[src/rtl/fwnoc_egress_arb_if.sv]
// rtl/fwnoc_egress_arb_if.sv - requester and egress flit channels of one egress arbiter
interface fwnoc_egress_arb_if #(
  parameter int N_PORTS = 5,
  parameter int DAT_W   = 32
);
  logic [N_PORTS-1:0]       i_valid;
  logic [N_PORTS-1:0]       i_ready;
  logic [N_PORTS*DAT_W-1:0] i_dat;
  logic                     e_valid;
  logic                     e_ready;
  logic [DAT_W-1:0]         e_dat;

  modport slave (
    input  i_valid, i_dat, e_ready,
    output i_ready, e_valid, e_dat
  );

  modport master (
    output i_valid, i_dat, e_ready,
    input  i_ready, e_valid, e_dat
  );
endinterface

[src/rtl/fwnoc_egress_arb.sv]
// rtl/fwnoc_egress_arb.sv - wormhole round-robin arbiter for one router egress port
module fwnoc_egress_arb #(
  parameter int N_PORTS = 5,
  parameter int DAT_W   = 32,
  parameter int LEN_LSB = 0,
  parameter int LEN_W   = 8,
  localparam int OWN_W  = (N_PORTS > 1) ? $clog2(N_PORTS) : 1
) (
  input  logic               clock,
  input  logic               reset,
  fwnoc_egress_arb_if.slave  bus,
  output logic               busy,
  output logic [OWN_W-1:0]   owner
);

  typedef enum logic {IDLE, LOCK} state_t;

  state_t           state, state_n;
  logic [OWN_W-1:0] rr_ptr, rr_n;
  logic [OWN_W-1:0] owner_n;
  logic [LEN_W-1:0] remaining, remaining_n;

  logic [OWN_W-1:0] gnt;
  logic             gnt_found;
  logic [OWN_W-1:0] sel;
  logic             active;
  logic             hs;
  logic [DAT_W-1:0] flit;
  logic [LEN_W-1:0] hdr_len;

  function automatic logic [OWN_W-1:0] wrap_add(input logic [OWN_W-1:0] base, input int off);
    int s;
    s = int'(base) + off;
    if (s >= N_PORTS) s = s - N_PORTS;
    return OWN_W'(s);
  endfunction

  // Round-robin search starting at rr_ptr; the first requester found wins.
  always_comb begin
    gnt       = '0;
    gnt_found = 1'b0;
    for (int i = 0; i < N_PORTS; i++) begin
      if (!gnt_found && bus.i_valid[wrap_add(rr_ptr, i)]) begin
        gnt_found = 1'b1;
        gnt       = wrap_add(rr_ptr, i);
      end
    end
  end

  // Outputs are forced quiet while reset is held, even with requests pending.
  always_comb begin
    sel         = (state == LOCK) ? owner : gnt;
    active      = !reset && ((state == LOCK) || gnt_found);
    flit        = bus.i_dat[int'(sel)*DAT_W +: DAT_W];
    bus.e_valid = active && bus.i_valid[sel];
    bus.e_dat   = active ? flit : '0;
    bus.i_ready = '0;
    if (active) bus.i_ready[sel] = bus.e_ready;
    hs          = bus.e_valid && bus.e_ready;
    hdr_len     = flit[LEN_LSB +: LEN_W];
  end

  always_comb begin
    state_n     = state;
    rr_n        = rr_ptr;
    owner_n     = owner;
    remaining_n = remaining;
    case (state)
      IDLE: begin
        if (hs) begin
          owner_n = gnt;
          if (hdr_len == '0) begin
            rr_n = wrap_add(gnt, 1);
          end else begin
            state_n     = LOCK;
            remaining_n = hdr_len;
          end
        end
      end
      LOCK: begin
        if (hs) begin
          if (remaining == LEN_W'(1)) begin
            state_n     = IDLE;
            remaining_n = '0;
            rr_n        = wrap_add(owner, 1);
          end else begin
            remaining_n = remaining - LEN_W'(1);
          end
        end
      end
      default: state_n = IDLE;
    endcase
  end

  always_ff @(posedge clock or posedge reset) begin
    if (reset) begin
      state     <= IDLE;
      rr_ptr    <= '0;
      remaining <= '0;
      owner     <= '0;
    end else begin
      state     <= state_n;
      rr_ptr    <= rr_n;
      remaining <= remaining_n;
      owner     <= owner_n;
    end
  end

  assign busy = (state == LOCK);

endmodule
[src/flat_wrapper.sv]
// flat-port wrapper written by rule: the top's interface ports become plain ports
module fwnoc_egress_arb_flat 
#(
  parameter int N_PORTS = 5,
  parameter int DAT_W   = 32,
  parameter int LEN_LSB = 0,
  parameter int LEN_W   = 8,
  localparam int OWN_W  = (N_PORTS > 1) ? $clog2(N_PORTS) : 1
)
  (clock, reset, busy, owner, bus_i_valid, bus_i_dat, bus_e_ready, bus_i_ready, bus_e_valid, bus_e_dat);
  fwnoc_egress_arb_if #(.N_PORTS(N_PORTS), .DAT_W(DAT_W)) bus_i ();
  input  logic clock;
  input  logic reset;
  output logic busy;
  output logic [OWN_W-1:0] owner;
  input wire logic [$bits(bus_i.i_valid)-1:0] bus_i_valid;
  input wire logic [$bits(bus_i.i_dat)-1:0] bus_i_dat;
  input wire logic [$bits(bus_i.e_ready)-1:0] bus_e_ready;
  output wire logic [$bits(bus_i.i_ready)-1:0] bus_i_ready;
  output wire logic [$bits(bus_i.e_valid)-1:0] bus_e_valid;
  output wire logic [$bits(bus_i.e_dat)-1:0] bus_e_dat;
  assign bus_i.i_valid = bus_i_valid;
  assign bus_i.i_dat = bus_i_dat;
  assign bus_i.e_ready = bus_e_ready;
  assign bus_i_ready = bus_i.i_ready;
  assign bus_e_valid = bus_i.e_valid;
  assign bus_e_dat = bus_i.e_dat;
  fwnoc_egress_arb #(.N_PORTS(N_PORTS), .DAT_W(DAT_W), .LEN_LSB(LEN_LSB), .LEN_W(LEN_W)) u_core (.clock(clock), .reset(reset), .bus(bus_i), .busy(busy), .owner(owner));
endmodule
[config.mk]
export PLATFORM = ihp-sg13g2
export DESIGN_NAME = fwnoc_egress_arb_flat
export DESIGN_NICKNAME = d
export VERILOG_FILES = /design/src/rtl/fwnoc_egress_arb_if.sv /design/src/rtl/fwnoc_egress_arb.sv /design/src/flat_wrapper.sv
export SDC_FILE = /design/constraint.sdc
export NUM_CORES = 1
export LEC_CHECK = 0
export BUFFER_PORTS_ARGS = -buffer_cell sg13g2_buf_2
export CORE_ASPECT_RATIO = 1.4
export CORE_UTILIZATION = 50
export CTS_CLUSTER_SIZE = 7
export DETAILED_ROUTE_END_ITERATION = 10
export GPL_TIMING_DRIVEN = 0
export PLACE_DENSITY = 0.93
export SYNTH_ARGS = -nofsm -noshare
export SYNTH_HDL_FRONTEND = slang
export SYNTH_SLANG_ARGS = --single-unit
[constraint.sdc]
create_clock -name clock -period 3.3 [get_ports clock]
set_input_delay 0.495 -clock clock [delete_from_list [all_inputs] [get_ports clock]]
set_output_delay 0.495 -clock clock [all_outputs]
set_load 0.03 [all_outputs]
### Word level (Yosys, flattened, before mapping)

Index checks and enable logic that the tools add are counted.
Widths: inputs -> output; s select.

| storage, ports and cells | value |
|---|---|
| register bits | 15 |
| bits of input ports | 168 |
| output and inout bits | 42 |
| word-level logic and storage cells | 108 |

| operators by class | value |
|---|---|
| add/sub/neg operators | 14 |
| $lt $le $gt $ge | 14 |
| equal/unequal tests | 6 |
| shift operators | 1 |
| mux-type cells | 49 |
| bitwise gates (word level) | 2 |
| reductions and logical operators | 18 |

Operator list:

| cell | number |
|---|---|
| $shiftx 160x9->32 | 1 |
| $mux 3 | 17 |
| $mux 32 | 1 |
| $mux 8 | 4 |
| $ge 4x3->1 const B | 6 |
| $lt 3x4->1 const B | 6 |
| $sub 3x3->3 const B | 7 |
| $bmux 1 s3 | 6 |
| $mux 1 | 16 |
| $pmux 8 s2 | 1 |
| $add 3x1->4 const B | 3 |
| $add 3x2->4 const B | 2 |
| $eq 8x1->1 const B | 1 |
| $logic_and 1x1->1 | 8 |
| $logic_not 8->1 | 1 |
| $sub 8x1->8 const B | 1 |
| $ne 2x2->1 const B | 3 |
| $pmux 3 s2 | 1 |
| $and 5x5->5 | 1 |
| $logic_not 1->1 | 5 |
| $mux 5 | 1 |
| $add 3x3->4 const B | 1 |
| $ne 2x1->1 const B | 2 |
| $reduce_and 4->1 | 1 |
| 8 further kinds | 8 |

### Depth between registers and ports, before layout

Gate-level depths: netlist of run 1.

| depth | value |
|---|---|
| depth after elaboration | 24 |
| gate-level depth with buffers | 19 |

### Worst setup path before layout of run 1

Ideal clock, no wire load.

| path | value |
|---|---|
| path kind | input-to-output |
| start point | in bus_i_valid[2] |
| end point | out bus_e_dat[11] |
| arrival | 2409 ps |
| path slack | 396 ps |
| stages | 17 |
| path buffers | 6 |
| cell sequence | buf_4 > mux2_1 > nand2b_1 > and4_1 > buf_1 > or4_1 > a221oi_1 > buf_4 > or3_1 > buf_4 > nand2_1 > nor2_2 > buf_1 > buf_1 > a22oi_1 > o21ai_1 > and2_1 |

| between the ends | value |
|---|---|
| cells in the longest elaborated chain, start to end | 18 |

RTL lines:

| item | RTL line | text |
|---|---|---|
| from (decl) | flat_wrapper.sv:16 | `input wire logic [$bits(bus_i.i_valid)-1:0] bus_i_valid;` |
| $bmux 1 s3 | fwnoc_egress_arb.sv:43 | `if (!gnt_found && bus.i_valid[wrap_add(rr_ptr, i)]) begin` |
| $mux 1 (not written as such) | fwnoc_egress_arb.sv:43 |  |
| $mux 1 | fwnoc_egress_arb.sv:43 |  |
| $logic_not 1->1 | fwnoc_egress_arb.sv:43 |  |
| $logic_and 1x1->1 | fwnoc_egress_arb.sv:43 |  |
| $mux 1 | fwnoc_egress_arb.sv:43 |  |
| $logic_not 1->1 | fwnoc_egress_arb.sv:43 |  |
| $logic_and 1x1->1 | fwnoc_egress_arb.sv:43 |  |
| [2 not listed] | n/a |  |
| $logic_and 1x1->1 | fwnoc_egress_arb.sv:43 |  |
| $mux 1 | fwnoc_egress_arb.sv:43 |  |
| $logic_not 1->1 | fwnoc_egress_arb.sv:43 |  |
| $logic_and 1x1->1 | fwnoc_egress_arb.sv:43 |  |
| $mux 3 or $mux 1 (tied branches) | fwnoc_egress_arb.sv:43 |  |
| $mux 3 or $logic_or 1x1->1 (tied branches) | fwnoc_egress_arb.sv:52, fwnoc_egress_arb.sv:53 |  |
| $shiftx 160x9->32 or $logic_and 1x1->1 (tied branches) | fwnoc_egress_arb.sv:54, fwnoc_egress_arb.sv:53 |  |
| $mux 32 (*) | fwnoc_egress_arb.sv:56 | `bus.e_dat = active ? flit : '0;` |
| to (decl) | flat_wrapper.sv:21 | `output wire logic [$bits(bus_i.e_dat)-1:0] bus_e_dat;` |

Mark *: on every way between the ends. The rest lies on a longest branch, timed or not. The select of a mux whose other input is x is not followed.

### Final worst setup path of run 1

| path | value |
|---|---|
| start point | in bus_i_valid[3] |
| end point | out bus_e_dat[17] |

The elaborated chain is that of the path after synthesis.

==> results of run 1 <==
where the power goes:
| part | internal [mW] | switching [mW] |
|---|---|---|
| Sequential | 0.300 | 0.0446 |
| Clock | 0.0564 | 0.0459 |
| Combinational | 1.63 | 1.92 |
flip-flops by register name, summed over array words and instances (netlist names):
signal,cells
u_core.busy,1
u_core.owner,3
u_core.remaining,8
u_core.rr_ptr,3
layer usage:
layer / up-vias / global-route usage [%] / share of wire [%]
Metal5: - / 0 / 0.76
Metal4: 53 / 3.63 / 23
Metal3: 973 / 23.2 / 41
Metal2: 2818 / 39.1 / 36
Metal1: 2549 / - / -
layout make-up:
class	instances	share of cell area [%]
Multi-Input combinational cell	434	50.2
Timing Repair Buffer	298	31.8
Buffer	53	8.68
Sequential cell	15	7.66
Inverter	14	0.906
Clock buffer	5	0.755
Clock inverter	1	0.0566
logic make-up after synthesis:
group,share of synthesized area [%]
mux,13.4
xor+xnor,0.694
buf+inv,12.7
flops,11.7
simple gates,36.0
compound gates,25.5
per-stage QoR:
step / std cells / utilization [%] / instance area (um^2) / power [mW] / setup slack [ps]
2_1_floorplan: 517 / - / 6280 / 2.21 / 396
3_3_place_gp: 723 / 67.4 / 8150 / 2.85 / -176
3_5_place_dp: 770 / 70.2 / 8490 / 3.06 / -733
4_1_cts: 792 / 73.2 / 8850 / 3.28 / 2.29
5_1_grt: 820 / 79.5 / 9610 / 4.12 / -117
6_report: 820 / 79.5 / 9610 / 4.00 / -19.0
tightest hold or removal path, stage by stage, from the launching register on:
cell and delay, ps:
dfrbpq_1 220, nand2_1 60, o21ai_1 50
cells in the mapped netlist (15+ instances only):
cell,n
buf_4,17
dfrbpq_1,15
nor2b_1,17
nor2_1,27
and2_1,42
nand2_1,21
mux2_1,42
a22oi_1,61
a21oi_1,22
buf_1,24
o21ai_1,46
nand4_1,29
nand2b_1,18
nand3_1,22
how the worst max path moves through the flow:
stage / start / slack [ps] / endpoint
global placement: bus_i_valid[2] / -180 / bus_e_dat[29]
finish: bus_i_valid[3] / -20 / bus_e_dat[17]
floorplan: bus_i_valid[2] / 400 / bus_e_dat[11]
CTS: bus_i_valid[3] / 2 / bus_e_dat[8]
global route: bus_i_valid[3] / -120 / bus_e_dat[20]
detailed placement: bus_i_valid[3] / -730 / bus_e_dat[17]
repair_timing:
| action | 4_1_cts | 5_1_grt |
|---|---|---|
| setup buffers | 17 | 28 |
| hold endpoints to repair | 0 | 0 |
| endpoints found under the setup margin | 47 | 39 |
| pin swaps | 12 | 25 |
| resized for setup | 49 | 77 |
==> impl_metrics.json, run 1 <==
{
  "worst_clock_skew_ps": 3.09,
  "cts_sinks": 15,
  "groute.usage.overall_pct": 15.8,
  "cp_slowest_cell": "nor4_2",
  "r2r_cells": 21,
  "drt_wl_total_um": 31000,
  "grt_pass1_vias": 5265,
  "violations": "setup timing",
  "relSlewSlack_pct": 87.5,
  "wl_metal3_um": 12600,
  "maxSlewViolCount": 0,
  "hold_start": "u_core.remaining[0]",
  "hold_slack_ps": 369,
  "synth_area_leaders": "mux2_1 12%, dfrbpq_1 12%, a22oi_1 11%",
  "drt_iter0_drc": 945,
  "end_kind": "output pin",
  "fin_crit_ps": 3320,
  "vias": 6393,
  "fmax_mhz": 301,
  "cts_htree_levels": 2,
  "first_pass_iters": 5,
  "layout_common_cells": "224 x buf_2, 67 x buf_1, 61 x a22oi_1, 46 x o21ai_1, 42 x mux2_1",
  "clock_path_buffers": 2,
  "netlist.area_leader.share_pct": 12.1,
  "drc": 0,
  "setup_violations": 2,
  "viasPerCell": 7.80,
  "hold_path_depth": 2,
  "die_h_um": 168,
  "synth_seq_area_share_pct": 11.7,
  "critPathLaunchType": "input pin",
  "synth_cell_type_count": 42,
  "crit_path_cell_trace": "buf_8 -> buf_16 -> nor2b_2 -> a21o_1 -> a221oi_1 -> buf_2 -> a22oi_1 -> buf_2 -> nor4_2 -> or4_1 -> buf_8 -> nand2_2 -> buf_8 -> buf_16 -> nor2_2 -> buf_8 -> buf_16 -> a22oi_1 -> o21ai_1 -> and2_1 -> buf_8",
  "finalSetupTns_ps": -19.4,
  "setup_slack_ps": -19.0,
  "worstPathRequired_ps": 2800,
  "crit_family": "buffers and inverters",
  "grt_max_degree": 9,
  "cpMostUsedCell": "buf_8",
  "avgSynthCellArea_um2": 12.1,
  "worst-setup-path-type": "in2out",
  "drv_fanout": 0,
  "ir_drop_mv": 11.2,
  "antenna-diode-count": 0,
  "grt_overflow": 0,
  "yosys_warnings": 1,
  "drive_gt1_share_pct": 40.0,
  "ys_seq_elements": 15,
  "dieWidth_um": 130,
  "outcome": "finished with violations",
  "fill_cells": 407,
  "cts_buffers": 5,
  "io_buffers": 206,
  "placementRows": 34,
  "tightest_slew_ps": 313,
  "r2r-start": "u_core.rr_ptr[2]",
  "path_clk_slew_ps": 40,
  "n_tap_cell": 0,
  "maxCapViolCount": 0,
  "r2r_end": "u_core.remaining[1]",
  "hpwl_um": 21800,
  "drt-metal2-wl_um": 11100,
  "fp.coreArea_um2": 12100,
  "register_area_um2": 737,
  "hold_path.class": "reg2reg",
  "multi_input_area_um2": 4820,
  "syn_to_final_growth_pct": 53.1,
  "ant_nets": 0,
  "cts_root_buf": "buf_4",
  "worstPathArrival_ps": 2820,
  "finalCritPeriodShare_pct": 101,
  "rrSetupSlack_ps": 150,
  "nets": 989,
  "clk_latency_ps": 180,
  "yosysTopAreaCell": "mux2_1",
  "crit_fanout": 8,
  "wl_per_cell_um": 37.8,
  "metal4_length_um": 7040,
  "place_congestion": 0.685,
  "cts_tree": "built",
  "ioPinCount": 210,
  "final_common_cell": "buf_2",
  "die-area_um2": 21700,
  "grt_pass1_wl_um": 38500,
  "crit_buf_inv": 10,
  "power.density_nw_per_um2": 416,
  "syn_nets": 685,
  "syn_area_um2": 6280,
  "hold_end": "u_core.remaining[0]",
  "hold_viol": 0,
  "initial_core_util_pct": 51.9,
  "antenna_found_initial": 0,
  "p_leak_nw": 273,
  "path_depth": 21,
  "yosys_most_used_dff": "dfrbpq_1",
  "slowest_delay_ps": 220,
  "synthCells": 517,
  "hold_buffers": 0
}
Power figures use the tool's default switching activity.
==> run 2, diff against run 1 <==
SKIP_CTS_REPAIR_TIMING = 1   (was not set)
==> impl_metrics.json, run 2 (same netlist as run 1, synthesis figures left out) <==
{
  "relSlewSlack_pct": 87.6,
  "drive_gt1_share_pct": 39.5,
  "clk_latency_ps": 180,
  "dieWidth_um": 130,
  "power.total_mw": 3.67,
  "critPathLaunchType": "input pin",
  "final_common_cell": "buf_2",
  "drt_iter0_drc": 756,
  "fp.coreArea_um2": 12100,
  "fmax_mhz": 296,
  "initial_core_util_pct": 51.9,
  "power.density_nw_per_um2": 400,
  "cts_buffers": 5,
  "setup_violations": 6,
  "path_clk_slew_ps": 40,
  "drv_fanout": 0,
  "path_depth": 21,
  "r2r_end": "u_core.rr_ptr[1]",
  "p_int_mw": 1.78,
  "drt_wl_total_um": 28500,
  "reg.largest.list": "u_core.remaining: 8 flops, u_core.owner: 3 flops, u_core.rr_ptr: 3 flops",
  "critPathLaunch": "bus_i_valid[3]",
  "layout_common_cells": "223 x buf_2, 61 x a22oi_1, 58 x buf_1, 46 x o21ai_1, 42 x mux2_1",
  "switching_share_pct": 51.6,
  "r2r-start": "u_core.rr_ptr[2]",
  "fin_crit_ps": 3380,
  "n_tap_cell": 0,
  "cp_slowest_cell": "o21ai_1",
  "end_kind": "output pin",
  "r2r_cells": 22,
  "finalSetupTns_ps": -182,
  "crit_buf_inv": 10,
  "antenna_found_initial": 0,
  "setup_slack_ps": -76.4,
  "placementRows": 34,
  "crit_family": "buffers and inverters",
  "maxCapViolCount": 0,
  "wl_per_cell_um": 35.4,
  "antenna-diode-count": 0,
  "syn_to_final_growth_pct": 46.2,
  "drc": 0,
  "grt_overflow": 0,
  "cts_sinks": 15,
  "nets": 974,
  "vias": 5971,
  "groute.usage.overall_pct": 15.3,
  "tightest_slew_ps": 310,
  "cpMostUsedCell": "buf_8",
  "crit_path_cell_trace": "buf_8 -> buf_8 -> nor2b_2 -> a21o_1 -> a221oi_1 -> buf_2 -> a22oi_1 -> buf_2 -> nor4_2 -> or4_1 -> buf_8 -> nand2_2 -> buf_8 -> buf_4 -> nor2_2 -> buf_8 -> buf_8 -> a22oi_1 -> o21ai_1 -> and2_1 -> buf_2",
  "viasPerCell": 7.42,
  "maxSlewViolCount": 0,
  "io_buffers": 206,
  "worst-setup-path-type": "in2out",
  "grt_pass1_vias": 5185,
  "grt_max_degree": 9,
  "cts_htree_levels": 2,
  "ant_nets": 0,
  "ioPinCount": 210,
  "ir_drop_mv": 8.40,
  "die_h_um": 168,
  "combPwrFrac_pct": 87.8,
  "largest_register_ffs": 8,
  "hold_viol": 0,
  "cts_tree": "built",
  "pwr-share-seq_pct": 9.3,
  "endpoint": "bus_e_dat[18]",
  "worst_clock_skew_ps": 3.92,
  "p_leak_nw": 274,
  "hpwl_um": 21800,
  "p_clk_share_pct": 2.8,
  "hold_path.class": "reg2reg",
  "slowest_delay_ps": 170,
  "cts_root_buf": "buf_4",
  "finalCritPeriodShare_pct": 102,
  "crit_fanout": 8,
  "top_register": "u_core.remaining",
  "rrSetupSlack_ps": 110,
  "worstPathArrival_ps": 2880,
  "outcome": "finished with violations",
  "grt_pass1_wl_um": 37400,
  "violations": "setup timing",
  "place_congestion": 0.685,
  "die-area_um2": 21700,
  "clock_path_buffers": 2,
  "first_pass_iters": 5,
  "worstPathRequired_ps": 2800,
  "power_switching_mw": 1.89,
  "hold_slack_ps": 352
}
[run 2: changes by cell type in the layout (fill, tap and decap cells not counted), sizes merged]
cell | previous run | this run
buf | 355 | 340
[run 2: area by class of cell]
cell class / instances / area (um^2)
fill: 501 / 2910
buffer: 52 / 746
clock inverter: 1 / 5.44
clock buffer: 5 / 72.6
multi-input combinational: 434 / 4820
sequential: 15 / 735
timing repair buffer: 284 / 2720
inverter: 14 / 87.1
[run 2: how the worst min path moves through the flow]
stage                                   start             endpoint  slack [ps]  cells past startpoint
after floorplan           u_core.remaining[0]  u_core.remaining[0]         300                      2
after global placement    u_core.remaining[0]  u_core.remaining[0]         330                      2
after detailed placement  u_core.remaining[0]  u_core.remaining[0]         340                      2
after CTS                 u_core.remaining[0]  u_core.remaining[0]         350                      2
after global routing      u_core.remaining[0]  u_core.remaining[0]         380                      2
final                     u_core.remaining[0]  u_core.remaining[0]         350                      2
[run 2: metrics by stage]
| step | util (%) | cells | setup slack (ps) | instance area [um^2] |
|---|---|---|---|---|
| global placement | 67.4 | 723 | -176 | 8150 |
| detailed placement | 70.2 | 770 | -733 | 8490 |
| global route | 75.9 | 805 | -173 | 9180 |
| finish | 75.9 | 805 | -76.4 | 9180 |
| floorplan | - | 517 | 396 | 6280 |
| CTS | 70.9 | 776 | -799 | 8570 |
[run 2: layer usage]
layer   share of wire (%)  wire (um)  vias up  global-route usage [%]
Metal2                 39      11200     2762                    37.4
Metal5               0.71        203        -                       0
Metal1                  -          -     2518                       -
Metal3                 42      11900      661                    23.0
Metal4                 18       5140       30                    3.26
[run 2: worst min-delay path, stage by stage (launching register included)]
cell and delay, ps:
dfrbpq_1 210, nand2_1 50, o21ai_1 50
[run 2: power groups by stage]
stage	Combinational, mW	Sequential (mW)	Clock (mW)
after floorplan	1.86	0.349	0
after global placement	2.51	0.341	0
after detailed placement	2.72	0.343	0
after CTS	2.73	0.342	0.102
after global routing	3.38	0.349	0.108
final	3.22	0.343	0.103
==> run 3, diff against run 2 <==
CAP_MARGIN = 5   (was not set)
CELL_PAD_IN_SITES_DETAIL_PLACEMENT = 0   (was not set)
CELL_PAD_IN_SITES_GLOBAL_PLACEMENT = 1   (was not set)
CORE_UTILIZATION = 35   (was 50)
==> impl_metrics.json, run 3 (same netlist as run 1, synthesis figures left out) <==
{
  "hpwl_um": 21800,
  "cts_tree": "built",
  "first_pass_iters": 5,
  "die-area_um2": 28700,
  "maxCapViolCount": 0,
  "drt_iter0_drc": 528,
  "hold_start": "u_core.remaining[0]",
  "io_buffers": 206,
  "grt_pass1_vias": 5074,
  "placementRows": 41,
  "initial_core_util_pct": 35.9,
  "outcome": "completed",
  "reg.largest.list": "u_core.remaining: 8 flops, u_core.owner: 3 flops, u_core.rr_ptr: 3 flops",
  "vias": 5355,
  "fp.coreArea_um2": 17500,
  "cts_sinks": 15,
  "cts_root_buf": "buf_8",
  "power.total_mw": 3.67,
  "end_kind": "output pin",
  "die_h_um": 193,
  "hold_viol": 0,
  "critPathLaunch": "bus_i_valid[3]",
  "ir_drop_mv": 5.76,
  "power.density_nw_per_um2": 396,
  "drt_wl_total_um": 25800,
  "ant_nets": 0,
  "worstPathArrival_ps": 2770,
  "wl_per_cell_um": 31.8,
  "dp_cells": 770,
  "groute.usage.overall_pct": 11.8,
  "largest_register_ffs": 8,
  "finalCritPeriodShare_pct": 99.1,
  "path_clk_slew_ps": 20,
  "worstPathRequired_ps": 2800,
  "fin_crit_ps": 3270,
  "antenna_found_initial": 0,
  "cts_buffers": 5,
  "nets": 980,
  "cts_htree_levels": 2,
  "drv_fanout": 0,
  "ioPinCount": 210,
  "setup_violations": 0,
  "clock_path_buffers": 2,
  "worst-setup-path-type": "in2out",
  "clk_latency_ps": 140,
  "grt_overflow": 0,
  "drive_gt1_share_pct": 38.7,
  "syn_to_final_growth_pct": 47.7,
  "n_tap_cell": 0,
  "worst_clock_skew_ps": 2.84,
  "dieWidth_um": 148,
  "p_leak_nw": 571,
  "top_register": "u_core.remaining",
  "finalNonFillerCells": 811,
  "place_congestion": 0.648,
  "layout_common_cells": "217 x buf_2, 65 x buf_1, 61 x a22oi_1, 46 x o21ai_1, 42 x mux2_1",
  "grt_pass1_wl_um": 37200,
  "critPathLaunchType": "input pin",
  "drc": 0,
  "viasPerCell": 6.60,
  "maxSlewViolCount": 0,
  "crit_fanout": 8,
  "final_common_cell": "buf_2",
  "r2r-start": "u_core.rr_ptr[2]",
  "hold_path.class": "reg2reg",
  "fmax_mhz": 306,
  "tightest_slew_ps": 312,
  "antenna-diode-count": 0,
  "relSlewSlack_pct": 87.6,
  "grt_max_degree": 9
}
run 3: changes by cell type in the layout (fill, tap and decap cells not counted), sizes merged:
cell / change
buf: +6
run 3: report_power, final:
part	switching (mW)	total [mW]	internal, mW
clock network	0.0545	0.167	0.112
logic	1.71	3.16	1.45
registers	0.0429	0.344	0.301
total	1.81	3.67	1.86
run 3: critical path, stage by stage:
cell,delay [ps]
buf_8,60
buf_4,90
nor2b_2,90
a21o_1,120
a221oi_1,170
buf_2,150
a21o_1,130
nand3_1,180
a21oi_2,150
buf_8,100
buf_4,110
nand2_2,80
nor2_2,110
buf_8,110
buf_8,90
buf_8,70
buf_4,110
a22oi_1,70
o21ai_1,60
and2_1,120
buf_4,110
run 3: final timing paths:
check | to | slack [ps] | cells past startpoint
setup / recovery | bus_e_dat[8] | 30 | 21
hold / removal | u_core.remaining[0] | 350 | 2
setup reg to reg | u_core.remaining[2] | 210 | 22
hold reg to reg | u_core.remaining[0] | 350 | 2
max in group asynchronous | u_core.rr_ptr[2] | 2160 | 4
min in group asynchronous | u_core.owner[2] | 840 | 3
run 3: per-layer routing:
layer / wire length [um] / global-route usage [%] / vias up
Metal1: - / - / 2533
Metal2: 12000 / 29.5 / 2494
Metal3: 11500 / 18.5 / 326
Metal4: 2260 / 0.386 / 2
Metal5: 10 / 0 / -
run 3: area by class of cell:
type | count | area, um^2
fillers | 1077 | 8210
clock inverters | 1 | 5.44
inverters | 14 | 87.1
clock buffers | 5 | 118
flip-flops and latches | 15 | 735
repair buffers | 290 | 2740
multi-input cells | 434 | 4800
plain buffers | 52 | 780
run 3: through the flow:
step	setup TNS (ps)	worst slack, ps	instance area, um^2	utilization [%]	hold WS, ps
2_1_floorplan	0	396	6280	-	302
3_3_place_gp	-2230	-226	8150	46.6	319
3_5_place_dp	-19200	-724	8490	48.6	336
4_1_cts	-18810	-740	8610	49.3	343
5_1_grt	-1070	-107	9270	53.0	370
6_report	0	30.2	9270	53.0	346
